File: src/rtl/bitserial_logic_ctrl.sv
// bitserial_logic_ctrl
// Time-shares one external 1-bit gate unit across a WIDTH-bit word.
// Bits are processed LSB first, one per cycle, and the result word is assembled in place.
//
// Ports:
//   clk, rst          - system clock; synchronous active-high reset
//   start, op, a, b   - request pulse, operation (0 AND,1 OR,2 XOR,3 NOT,4 NAND,5 NOR), operands
//   gate_op/a/b       - drive to the shared gate unit (all zero outside RUN)
//   gate_c            - combinational gate unit output
//   busy, done, err   - status; done is a one-cycle pulse, err flags an illegal op
//   result            - assembled word, held until the next accepted start
module bitserial_logic_ctrl #(
    parameter int unsigned WIDTH = 8
) (
    input  logic             clk,
    input  logic             rst,
    input  logic             start,
    input  logic [2:0]       op,
    input  logic [WIDTH-1:0] a,
    input  logic [WIDTH-1:0] b,
    output logic [2:0]       gate_op,
    output logic             gate_a,
    output logic             gate_b,
    input  logic             gate_c,
    output logic             busy,
    output logic             done,
    output logic             err,
    output logic [WIDTH-1:0] result
);

    localparam int unsigned IDX_W = (WIDTH > 1) ? $clog2(WIDTH) : 1;
    localparam logic [IDX_W-1:0] LAST_IDX = IDX_W'(WIDTH - 1);
    localparam logic [2:0] OP_NOT = 3'd3;
    localparam logic [2:0] OP_MAX = 3'd5;

    typedef enum logic [1:0] {
        ST_IDLE = 2'd0,
        ST_RUN  = 2'd1,
        ST_DONE = 2'd2
    } state_t;

    state_t           state;
    state_t           state_n;
    logic [WIDTH-1:0] a_reg;
    logic [WIDTH-1:0] b_reg;
    logic [2:0]       op_reg;
    logic [IDX_W-1:0] idx;
    logic [IDX_W-1:0] idx_nx;
    logic             accept_c;
    logic             illegal_c;
    logic             gate_a_n;
    logic             gate_b_n;
    logic [2:0]       gate_op_n;

    // State register
    always_ff @(posedge clk) begin
        if (rst) begin
            state <= ST_IDLE;
        end else begin
            state <= state_n;
        end
    end

    // Next state, plus the gate drive for the coming cycle so the gate outputs can be registered
    always_comb begin
        state_n   = state;
        accept_c  = 1'b0;
        illegal_c = (op > OP_MAX);
        idx_nx    = idx + IDX_W'(1);
        gate_a_n  = 1'b0;
        gate_b_n  = 1'b0;
        gate_op_n = 3'd0;
        case (state)
            ST_IDLE: begin
                if (start) begin
                    accept_c = 1'b1;
                    if (illegal_c) begin
                        state_n = ST_DONE;
                    end else begin
                        state_n   = ST_RUN;
                        gate_a_n  = a[0];
                        gate_b_n  = (op == OP_NOT) ? 1'b0 : b[0];
                        gate_op_n = op;
                    end
                end
            end
            ST_RUN: begin
                if (idx == LAST_IDX) begin
                    state_n = ST_DONE;
                end else begin
                    gate_a_n  = a_reg[idx_nx];
                    gate_b_n  = (op_reg == OP_NOT) ? 1'b0 : b_reg[idx_nx];
                    gate_op_n = op_reg;
                end
            end
            ST_DONE: state_n = ST_IDLE;
            default: state_n = ST_IDLE;
        endcase
    end

    // Operand capture, bit index, result assembly and registered status/gate outputs
    always_ff @(posedge clk) begin
        if (rst) begin
            a_reg   <= '0;
            b_reg   <= '0;
            op_reg  <= 3'd0;
            idx     <= '0;
            result  <= '0;
            err     <= 1'b0;
            busy    <= 1'b0;
            done    <= 1'b0;
            gate_a  <= 1'b0;
            gate_b  <= 1'b0;
            gate_op <= 3'd0;
        end else begin
            busy    <= (state_n != ST_IDLE);
            done    <= (state_n == ST_DONE);
            gate_a  <= gate_a_n;
            gate_b  <= gate_b_n;
            gate_op <= gate_op_n;
            if (accept_c) begin
                result <= '0;
                err    <= illegal_c;
                idx    <= '0;
                if (!illegal_c) begin
                    a_reg  <= a;
                    b_reg  <= b;
                    op_reg <= op;
                end
            end else if (state == ST_RUN) begin
                result[idx] <= gate_c;
                // idx parks at the last bit; it is cleared on the next accepted start
                if (idx != LAST_IDX) begin
                    idx <= idx_nx;
                end
            end
        end
    end

endmodule

File: config.mk
export PLATFORM = asap7
export DESIGN_NAME = bitserial_logic_ctrl
export DESIGN_NICKNAME = d
export VERILOG_FILES = /design/src/rtl/bitserial_logic_ctrl.sv
export SDC_FILE = /design/constraint.sdc
export NUM_CORES = 1
export LEC_CHECK = 0
export BUFFER_PORTS_ARGS = -buffer_cell BUFx4_ASAP7_75t_R
export CAP_MARGIN = 20
export CORE_UTILIZATION = 45
export CORNER = TC
export DETAILED_ROUTE_END_ITERATION = 10
export PLACE_DENSITY = 0.69
export SETUP_SLACK_MARGIN = 2.0
export SLEW_MARGIN = 20
export SYNTH_ARGS = -nofsm -noshare
export SYNTH_HDL_FRONTEND = slang
export SYNTH_SLANG_ARGS = --single-unit
File: constraint.sdc
# times in ps, capacitances in fF
create_clock -name clk -period 570 [get_ports clk]
set_clock_uncertainty 20 [all_clocks]
set_input_delay 0 -clock clk [delete_from_list [all_inputs] [get_ports clk]]
set_output_delay 0 -clock clk [all_outputs]
set_load 5 [all_outputs]
==> summary.md, run 1 <==
The flow ran to the end, and the final reports show no timing, DRC or antenna violations. The path category of the worst min-delay check is in2reg. Of the cells placed in the final design, the portion with a size suffix greater than 1 is 56.2%. After technology mapping, the gate count stands at 188. Setup total negative slack on the finished layout was measured at 0 ps.

TritonCTS created 5 clock buffers. Cell with the most instances after synthesis: DFFHQNx1_ASAP7_75t_R. The number of max-slew violations in the final report came out at 0. The tools report the maximum clock path buffer count as 2. The critical path data arrival time came out at 330 ps.

Counting the fill cells in the layout gives 291. The first global-routing pass estimated 818 um of wire. The post-CTS repair timing setup buffer count was 0. For the I/O pin count, the log shows 39. The highest metal layer with signal wires is M5.

The worst register-to-register path begins at state[1]. For this block, the routed nets add up to 478 um of wire. Of all flip-flops after synthesis, the portion carrying an async set or reset was 0%. In this run the mean area of a mapped cell was 0.135 um2.

Combinational cells account for 23.6% of the total power. The logs give 0.119 mW for the internal power summed over all cells and 54.3 um2 for the total core area. The proportion of total power due to net switching is 27.1%.

The tools report the HPWL after detailed placement as 310 um. The area added between synthesis and finish works out to 37.5%. The run gives 0 as the number of hold violations in the final report.

In the synthesized netlist the dominant register cell turns out to be DFFHQNx1_ASAP7_75t_R. Headroom to the max-slew limit came out at 44.9%. Dividing the detail-routed wire length by the instance count gives 1.39 um.

In this run the vertical extent of the chip is 9.50 um. In this run the remaining antenna-violating nets after routing total 0. The worst register-to-register path ends at b_reg[7].

The remaining design rule violation count came out at 0. The congestion estimate from routability-driven global placement came to 0.486. The logs give 2013 for the via count of the first global-routing pass and 37 for the TritonCTS sink count. The worst hold path was traced through 5 stages.

Cell row count: 27. The later pin in the worst-skew pair is clocked with a latency of 52 ps. The share of the cycle needed by the critical path after routing came out at 54.2%. Summed over all nets, wire length on M4 after detailed routing comes to 31 um. The clock root buffer is BUFx2_ASAP7_75t_R. Across the run, the number of max-cap violations was 0.

For the pin with the worst max-slew slack, the measured transition is 176 ps. After detailed routing, the wire length on M2 is 181 um. Port buffering added 38 buffers. For this design the ratio of total power to cell area is 4680 nW/um2.

The minimum clock period after layout works out to 309 ps. In this run the register-to-register setup slack is 261 ps. Ranked by instance count, the synthesized netlist is headed by 37 x DFFHQNx1_ASAP7_75t_R, 30 x NAND2x1_ASAP7_75t_R, 29 x OA211x2_ASAP7_75t_R, 23 x INVx1_ASAP7_75t_R, 11 x AO21x1_ASAP7_75t_R. Sequential cells account for 53.1% of the total power.

0 antenna diodes ended up in the layout. For this block, the initial DRC count from the detailed router was 34. TritonCTS built the clock tree. The start point of the worst hold path is op[0]. Setup violations remaining at the end of the flow were counted as 0. The tools report the flip-flop and latch area as 10.8 um2.

Summed over all layers, the global routing overflow is 0. STA classifies the critical path startpoint as a register. The maximum clock frequency came out at 3230 MHz.

The synthesized flop and latch total was 37; the global router's overall resource usage was 7.04%. Total number of yosys warnings: 1. Setup slack closes at 261 ps. The final net count came out at 313. In the detailed route, the total length drawn on M3 is 243 um. Entering global routing, the biggest net connects 39 pins. The kind of critical path is reg2reg.

The number of nets in the synthesized netlist is 211. Of the post-synthesis cell area, the dominant cell type holds 42.6%. The tools report the post-synthesis instance area as 25.3 um2. The run gives 23.3% as the clock network fraction of total power. After synthesis, the cell types taking the most area are DFFHQNx1_ASAP7_75t_R 43%, OA211x2_ASAP7_75t_R 13%, NAND2x1_ASAP7_75t_R 10%, INVx1_ASAP7_75t_R 4.0%, AO21x1_ASAP7_75t_R 3.8%. The multi-input combinational cells in the finished layout cover a total of 11.7 um2.

The floorplan step set the die width to 9.50 um. In this run the static leakage power is 32.6 nW. The tools report the worst min-delay path endpoint as gate_b. Once the floorplan was initialized, standard cells occupied 46.6% of the core.

After clock tree synthesis, the clock-pin slew on the worst setup and hold paths is 32 ps. Before CTS, the worst setup slack after placement is 289 ps. The detailed-routing iteration count for the pre-antenna-repair pass was 2; the number of distinct library cells after synthesis was 30. The ratio of routed vias to standard cells is 5.74. The tools report the H-tree depth as 2. Setup repair after global routing left no endpoint under its margin. The depth of the worst register-to-register path was 4; the flip-flop count of the largest register after layout was 8. The total via count in the routed design was 1973. The largest total area in the synthesized netlist belongs to DFFHQNx1_ASAP7_75t_R.

The logs give 0.0441 mW for the net switching power and 591 ps for the critical path data required time. The portion of the post-synthesis area used by sequential elements is 42.6%. IR analysis of the VDD net gives a maximum drop of 0.937 mV.

The floorplan step defined a die boundary enclosing 90.3 um2. In this run the worst path has a maximum fanout of 38. The worst setup path is captured at a register.
[what timing repair did]
action / in CTS / in global routing
hold buffers: 67 / 2
endpoints found under the hold margin: 36 / 1
gates resized for setup: 0 / 0
[area by class of cell]
| class | count | share of cell area, % |
|---|---|---|
| timing repair buffer | 107 | 25.6 |
| tap | 54 | 4.52 |
| multi-input combinational | 113 | 33.7 |
| clock buffer | 7 | 1.59 |
| sequential | 37 | 31.0 |
| inverter | 26 | 3.64 |
[logic make-up (layout without fill, tap and decap cells)]
logic type,after synthesis,count (layout),synth area share [%]
buffers and inverters,38,140,11.1
DFF,37,37,42.6
AOI/OAI and AO/OA,55,55,24.6
and+or+nand+nor,58,58,21.6
[cell usage in the layout, fill, tap and decap left out, drive strengths merged, types with 3 or more instances in the layout]
cell / synthesis / routed
BUF: 12 / 114
DFFHQN: 37 / 37
NAND2: 31 / 31
OA211: 29 / 29
INV: 26 / 26
AO21: 12 / 12
AND2: 7 / 7
NOR2: 5 / 5
OR4: 5 / 5
OA21: 5 / 5
AND3: 5 / 5
OR3: 4 / 4
OAI22: 3 / 3
[power by group through the flow]
stage          sequential [mW]  combinational (mW)  clock (mW)
5_1_grt                 0.0867              0.0402      0.0411
3_3_place_gp            0.0898              0.0289           0
2_1_floorplan           0.0887              0.0251           0
3_5_place_dp            0.0897              0.0291           0
6_report                0.0865              0.0384      0.0380
4_1_cts                 0.0864              0.0379      0.0385
[worst max-delay path, cell delays in order (launching register included)]
cell                  delay (ps)
DFFHQNx1_ASAP7_75t_R          75
AND3x4_ASAP7_75t_R            43
NAND2x2_ASAP7_75t_R           70
OA211x2_ASAP7_75t_R           53
BUFx2_ASAP7_75t_R             20
[metrics by stage]
step           hold slack (ps)  power (mW)  cell area [um2]  cells  utilization, %
6_report                  4.58       0.163             34.8    344            64.1
5_1_grt                   1.54       0.168             34.8    344            64.1
4_1_cts                  0.458       0.163             34.7    342            63.8
3_5_place_dp              3.40       0.119             29.2    268            53.8
3_3_place_gp              3.27       0.119             29.2    268            53.8
2_1_floorplan            -9.33       0.114             25.3    188               -
[per-layer routing]
metal / vias up / GRT usage [%]
M7: - / 0
M4: 27 / 3.12
M2: 1027 / 13.4
M5: 0 / 2.50
M6: 0 / 0
M1: 841 / -
M3: 78 / 15.1
[worst max path at each step]
stage | from | end | slack, ps | cells after the start
global route | state[1] | a_reg[3] | 256 | 5
global placement | state[1] | a_reg[1] | 291 | 3
floorplan | state[1] | a_reg[1] | 339 | 4
finish | state[1] | b_reg[7] | 261 | 4
CTS | state[1] | a_reg[6] | 271 | 4
detailed placement | state[1] | a_reg[6] | 289 | 3
Note: power is estimated with default switching activity, not from simulation.
==> inputs of run 2 (changes only) <==
Settings changed: ABC_AREA from default to 1.
Clock period 570 ps to 310 ps, I/O delays scaled along.
==> run 2 against run 1 <==
Effect of this change: global-route usage increased by 0.20 points; clock power increased by 150%; utilization up 2.8 points; largest cell class unchanged; critical path depth rose by 4; register-to-register slack got worse by 250 ps; hold slack lost 1.1 ps; die area is 4.5% higher; sequential power up 86%; area after synthesis increased by 5.8%; setup slack lost 250 ps; routed wire length grew 5.9%.
==> summary.md, run 2 <==
The number of filler cells placed in the layout is 324 (+11%). The portion of total power attributed to combinational logic is 23.6% (about the same), and the synthesized flop and latch total is 38 (+2.7%). The run gives 1 (unchanged) as the total number of yosys warnings. The power density over the cells came out at 8600 nW/um2 (+84%). The startpoint identified for the worst hold timing path is start.

For the maximum clock frequency, the log shows 3380 MHz (+4.5%). The logs give 898 um (+9.8%) for the global-route wire length before repair and 5 (unchanged) for the number of buffers added by the clock tree synthesis step. The detailed-routing iteration count for the pre-antenna-repair pass came out at 2 (unchanged).

The I/O pin count came out at 39 (unchanged). The run gives 506 um (+5.9%) as the total wire length after detailed routing. TritonCTS built the clock tree.

The die outline area is 94.4 um2 (+4.5%). The max-capacitance violation count is 0 (unchanged), and the synthesized netlist cell count is 208 (+11%). For the final net count, the log shows 355 (+13%).

The min-delay analysis places its worst path in the category in2reg. The tools report the internal power summed over all cells as 0.242 mW (+100%). Flip-flop and latch area: 11.1 um2 (+2.7%). The TritonCTS sink count came out at 38 (+2.7%). The cell taking the most area after synthesis is DFFHQNx1_ASAP7_75t_R. The average size of a mapped cell is 0.129 um2 (-4.4%). The most critical setup path has its startpoint at state[1].

The DRC marker count from the first detailed-route iteration is 14 (-59%), and the number of diodes is 0 (unchanged). For the maximum VDD drop, the log shows 2.34 mV (+150%). The tools report the HPWL after detailed placement as 334 um (+7.8%).

The tools report the maximum number of pins on one net before global-route repair as 29 (-26%). The x dimension of the die came out at 9.71 um (+2.2%). Yosys attributes the largest share of cell area to DFFHQNx1_ASAP7_75t_R 41%, AOI21x1_ASAP7_75t_R 12%, OA21x2_ASAP7_75t_R 12%, NAND2x1_ASAP7_75t_R 6.2%, INVx1_ASAP7_75t_R 5.9%. The endpoint kind of the worst setup timing path was a register.

The tools report the H-tree depth as 2 (unchanged). The number of hold violations in the final report is 0 (unchanged), and the clock transition at the registers of the reported paths is 35 ps (+2 ps). For the standby leakage power, the log shows 35.9 nW (+10%). The proportion of register bits with asynchronous set or reset after synthesis is 0% (unchanged), and the final worst hold slack is 3.44 ps (-1.14 ps).

The logs give 0 (unchanged) for the total of cells resized after clock tree synthesis and 14 ps (-247 ps) for the internal reg-to-reg setup slack. The logs give 48.2% (-4.9 points) for the part of the total power dissipated in sequential elements and 0.334 mW (+100%) for the total power consumption of the routed design. The share of layout cells above drive strength 1 is 52.9% (-3.4 points). The portion of the post-synthesis area used by sequential elements is 41.4% (-1.2 points). The tools report the number of max-slew violations in the final report as 0 (unchanged). The die height works out to 9.71 um (+2.2%).

The global router's overall resource usage was 7.24% (+0.20 points); the post-synthesis instance area was 26.8 um2 (+5.8%). The most frequent standard cell in the layout excluding fill and tap cells was BUFx2_ASAP7_75t_R. The area growth from synthesis to layout is 44.9%. Final sum of negative setup slack: 0 ps (unchanged). The count of placed standard cells including taps was 297 (+11%); the clock network fraction of total power was 28.1% (+4.8 points). The total core area is 58.0 um2 (+6.7%), and the total congestion overflow is 0 (unchanged). The startpoint identified for the worst register-to-register timing path is state[1]. The run gives 0.0918 mW (+110%) as the net switching power. The critical path data arrival time is 320 ps (-10 ps).

The minimum clock period after layout came out at 296 ps (-13.2 ps). Sorting the synthesized cells by how often they occur yields 38 x DFFHQNx1_ASAP7_75t_R, 36 x INVx1_ASAP7_75t_R, 32 x OA21x2_ASAP7_75t_R, 28 x AOI21x1_ASAP7_75t_R, 19 x NAND2x1_ASAP7_75t_R. Fraction of post-synthesis cell area in the top cell type by area: 41.4% (-1.2 points). The initial core utilization is 46.2% (-0.42 points), and the combined area of the multi-input logic cells is 13.1 um2 (+12%).

The kind of critical path was reg2reg. The proportion of total power due to net switching works out to 27.5% (+0.44 points). The clock latency at the later pin of the worst-skew pair was 54 ps (+3 ps).

The ratio of routed vias to standard cells is 5.48 (-4.4%), and the remaining design rule violation count is 0 (unchanged). The share of the cycle needed by the critical path after routing works out to 95.5% (+41 points). The logs give 389 (+13%) for the final standard cell count with taps included and fillers excluded and 24 (-20%) for the number of distinct library cells after synthesis. The final weighted congestion in routability-driven placement is 0.499 (+2.6%). Leaving out fill and tap cells, the most frequent cells in the layout are 89 x BUFx2_ASAP7_75t_R, 38 x DFFHQNx1_ASAP7_75t_R, 38 x BUFx4_ASAP7_75t_R. The synthesized netlist net count was 231 (+9.5%).

For the post-detailed-route count of antenna-violating nets, the log shows 0 (unchanged). Setup repair after global routing left no endpoint under its margin. The number of buffers inserted by port buffering works out to 38 (unchanged). STA classifies the critical path startpoint as a register. The total via count in the routed design came out at 2132 (+8.1%). The root buffer cell chosen for the clock tree is BUFx2_ASAP7_75t_R.

The final setup violation count is 0 (unchanged). The flow ran to the end, and the final reports show no timing, DRC or antenna violations. In the synthesized netlist the dominant register cell turns out to be DFFHQNx1_ASAP7_75t_R. The critical path data required time was 334 ps (-257 ps). The tools report the cell row count as 28 (+3.7%). The worst-path maximum fanout came out at 28 (-26%). The via count of the first global-routing pass was 2168 (+7.7%); the slew at the pin closest to its max-slew limit was 94.8 ps (-81.4 ps). The wire length per cell after detailed routing came out at 1.30 um (-6.4%).

Maximum clock path buffer count: 2 (unchanged). The relative slew slack was 70.4% (+25 points). Cell with the most instances after synthesis: DFFHQNx1_ASAP7_75t_R.
## run 2: cell types whose count changed after synthesis, sizes merged, moves of 7 or more
cell   previous run  this run
OA211            29         1
OA21              5        32
AOI21             2        28
INV              26        39
NAND2            31        19
AO21             12         2
NOR2              5        12
## run 2: final cells by class
type                            count  share of cell area, %
Inverter                           39                   4.51
Timing Repair Buffer              126                   26.7
Clock buffer                        7                   1.99
Clock inverter                      1                  0.188
Tap cell                           56                   4.21
Multi-Input combinational cell    122                   33.9
Sequential cell                    38                   28.6
## run 2: metrics by stage
stage          cell area (um2)  util (%)  worst slack (ps)
2_1_floorplan             26.8         -              72.3
3_3_place_gp              31.8      54.9              55.4
3_5_place_dp              31.8      54.9              53.1
4_1_cts                   38.7      66.7              16.4
5_1_grt                   38.8      66.9              2.03
6_report                  38.8      66.9              14.1
## run 2: power by group through the flow
stage | registers [mW] | clock network (mW) | logic, mW
after global routing | 0.161 | 0.0994 | 0.0828
after detailed placement | 0.167 | 0 | 0.0590
after global placement | 0.167 | 0 | 0.0588
final | 0.161 | 0.0939 | 0.0789
after CTS | 0.161 | 0.0944 | 0.0781
after floorplan | 0.166 | 0 | 0.0459
## run 2: worst paths after layout
kind         cells after the start        end
min reg2reg                      2  result[5]
max reg2reg                      8     gate_b
min                              5       busy
max                              8     gate_b
## run 2: repair_timing
item | CTS | global route
hold buffers | 82 | 2
setup buffers | 0 | 0
hold endpoints to repair | 36 | 2
## run 2: cells by family after synthesis
group	after synthesis	synth area share, %
AOI/OAI and AO/OA	71	29.8
xor gates and xnor gates	1	0.599
buffers and inverters	48	9.58
DFF	38	41.4
and+or+nand+nor	50	18.6
## run 2: worst max-delay path, cell delays in order, from the launching register on
cell and delay [ps]:
DFFHQNx1_ASAP7_75t_R 68, AND3x4_ASAP7_75t_R 36, OAI21x1_ASAP7_75t_R 14, BUFx3_ASAP7_75t_R 41, NOR2x1_ASAP7_75t_R 30, OAI21x1_ASAP7_75t_R 15
BUFx2_ASAP7_75t_R 22, AOI21x1_ASAP7_75t_R 11, BUFx2_ASAP7_75t_R 21
## run 2: routing by layer
metal | global-route usage, % | vias to the layer above | routed length [um]
M2 | 13.9 | 1122 | 193
M4 | 2.49 | 27 | 26
M1 | - | 916 | -
M7 | 0 | - | 0
M6 | 0 | 0 | 0
M3 | 15.6 | 67 | 260
M5 | 3.03 | 0 | 25
==> inputs of run 3 (changes only) <==
Settings changed: CORE_UTILIZATION 45 to 44, PLACE_DENSITY 0.69 to 0.68, SETUP_SLACK_MARGIN 2.0 to default.
==> run 3 against run 2 <==
Effect of this change: sequential share of layout area is 0.59 points higher; utilization is 2.3 points lower; register-to-register slack improved by 4 ps; via count decreased by 5.2%; die area increased by 1.8%; fmax increased by 1.3%; final cell count fell by 2.3%; critical path depth did not move; non-clock buffer count decreased by 9.
==> summary.md, run 3 (synthesis results as in run 2) <==
Sum of M3 wire segment lengths after detailed routing: 250 um (-3.8%). The tools report the total power consumption of the routed design as 0.318 mW (-4.6%). The number of hold violations in the final report is 0 (unchanged). TritonCTS built the clock tree. Leaving out fill and tap cells, the most frequent cell in the layout is BUFx2_ASAP7_75t_R. The TritonCTS sink count came out at 38 (unchanged). Highest metal layer with signal wires: M5. For the HPWL after detailed placement, the log shows 336 um (+0.66%). Critical path data arrival time: 314 ps (-6 ps). Maximum clock path buffer count: 2 (unchanged).

In this run the critical register-to-register path is launched from state[1]. The DRC marker count from the first detailed-route iteration was 23 (+9); the cell row count was 28 (unchanged). Share of layout cells above drive strength 1: 51.5% (-1.3 points). The worst setup path is captured at a register.

Power density over the cells: 8370 nW/um2 (-2.6%). Initial core utilization: 45.6% (-0.64 points). The worst setup path is of the reg2reg kind.

The logs give 2.44 mV (+4.0%) for the maximum VDD drop and 331 ps (-2 ps) for the critical path data required time. The H-tree depth is 2 (unchanged), and the total wire length after detailed routing is 489 um (-3.4%). The worst-path maximum fanout was 27 (-3.6%). The combined area of the multi-input logic cells was 13.1 um2 (unchanged); the slew at the pin closest to its max-slew limit was 96.9 ps (+2.10 ps). The startpoint identified for the worst hold timing path is a[3]. The tools report the final sum of negative setup slack as 0 ps (unchanged). Cell with the largest stage delay on the worst path: DFFHQNx1_ASAP7_75t_R. The standby leakage power is 35.0 nW (-2.5%). For the max-capacitance violation count, the log shows 0 (unchanged). In the layout the commonest cells are 80 x BUFx2_ASAP7_75t_R, 38 x DFFHQNx1_ASAP7_75t_R, 38 x BUFx4_ASAP7_75t_R. The tools report the remaining design rule violation count as 0 (unchanged). Clock tree synthesis selected as its root buffer the cell BUFx2_ASAP7_75t_R. The ratio of routed vias to standard cells was 5.32 (-2.9%); the die outline area was 96.1 um2 (+1.8%). The relative slew slack was 69.7% (-0.65 points). The maximum number of pins on one net before global-route repair came out at 28 (-3.4%). The x dimension of the die was 9.80 um (+0.91%); the clock latency at the later pin of the worst-skew pair was 53 ps (about the same). The tools report the global router's overall resource usage as 6.73% (-0.52 points). The path category of the worst min-delay check was in2reg.

The clock transition at the registers of the reported paths works out to 35 ps (about the same). The share of the cycle needed by the critical path after routing is 94.3% (-1.2 points). For the flip-flop and latch area, the log shows 11.1 um2 (unchanged). The run finished with clean final reports. For the global-route wire length before repair, the log shows 847 um (-5.7%). The logs give 2049 (-5.5%) for the via count of the first global-routing pass and 324 (unchanged) for the number of filler cells placed in the layout.

For the detailed-routing iteration count for the pre-antenna-repair pass, the log shows 3 (+1). The number of diodes was 0 (unchanged); the I/O pin count was 39 (unchanged). The run gives 64.7% (-2.3 points) as the utilization of the core after routing.

For the total via count in the routed design, the log shows 2022 (-5.2%). The critical path goes through AND3x4, OAI21x1, BUFx3, NOR2x1, OAI21x1, BUFx2, AOI21x1, BUFx2. The tools report the total congestion overflow as 0 (unchanged). The nature of the critical path startpoint is a register. The tools report the final setup violation count as 0 (unchanged). The M2 layer wirelength in the final routing is 192 um (-0.52%).

Tracing the worst setup path back leads to its startpoint at state[1]. The maximum cell stage delay along the critical path came out at 68 ps (about the same). Setup repair after global routing left no endpoint under its margin. Compared with the post-synthesis result, the final layout area differs by 41.9%. The number of buffers added by the clock tree synthesis step is 5 (unchanged).

The post-detailed-route count of antenna-violating nets is 0 (unchanged). The minimum clock period after layout was 292 ps (-3.75 ps); the number of buffers inserted by port buffering was 38 (unchanged). The die height was 9.80 um (+0.91%); the wire length per cell after detailed routing was 1.29 um (-1.1%). The logs give 58.8 um2 (+1.4%) for the total core area and 0.491 (-1.5%) for the final weighted congestion in routability-driven placement.

The final net count came out at 346 (-2.5%). The number of max-slew violations in the final report is 0 (unchanged), and the total of cells resized after clock tree synthesis is 0 (unchanged). The M4 wire length came out at 26 um (unchanged). The run gives 3420 MHz (+1.3%) as the maximum clock frequency.
-- run 3: cell count changes in the layout (fill, tap and decap cells not counted) --
cell                delta
BUFx4f_ASAP7_75t_R     +3
BUFx10_ASAP7_75t_R     -2
INVx3_ASAP7_75t_R      -1
BUFx2_ASAP7_75t_R      -9
-- run 3: per-layer routing --
metal | global-route usage (%) | up-vias
M3 | 14.1 | 55
M7 | 0 | -
M4 | 2.56 | 24
M6 | 0 | 0
M1 | - | 898
M2 | 13.6 | 1045
M5 | 2.40 | 0
-- run 3: layout make-up --
| class | count | share of cell area, % |
|---|---|---|
| Clock buffer | 8 | 1.88 |
| Inverter | 39 | 4.60 |
| Multi-Input combinational cell | 122 | 34.6 |
| Sequential cell | 38 | 29.2 |
| Tap cell | 56 | 4.30 |
| Timing Repair Buffer | 117 | 25.5 |
-- run 3: critical path: cells and delay by family, from the launching register on --
| kind | cells | cell delay, ps |
|---|---|---|
| DFF | 1 | 68 |
| AOI/OAI and AO/OA | 3 | 40 |
| buffers and inverters | 3 | 84 |
| and+or+nand+nor | 2 | 64 |
-- run 3: path summary, 6_finish.rpt --
kind	end	slack [ps]	depth (start not counted)
worst min register to register	result[5]	46	2
worst max-delay path	gate_b	18	8
worst max register to register	gate_b	18	8
worst min-delay path	a_reg[3]	2	5
-- run 3: where the power goes --
group,internal (mW),switching [mW]
sequential,0.155,0.00560
combinational,0.0405,0.0361
clock,0.0340,0.0468
-- run 3: per-stage QoR --
step,cell area [um2],instances,setup WS (ps),hold WS (ps)
6_report,38.0,380,17.8,2.46
5_1_grt,38.0,380,5.79,0.0189
4_1_cts,37.6,375,19.5,0.208
3_5_place_dp,31.8,297,49.8,14.9
3_3_place_gp,31.8,297,48.5,14.7
2_1_floorplan,26.8,208,72.3,-10.0
-- run 3: repair_timing --
action | CTS | global route
hold endpoints to repair | 36 | 5
setup buffers | 0 | 0
hold buffers | 70 | 5
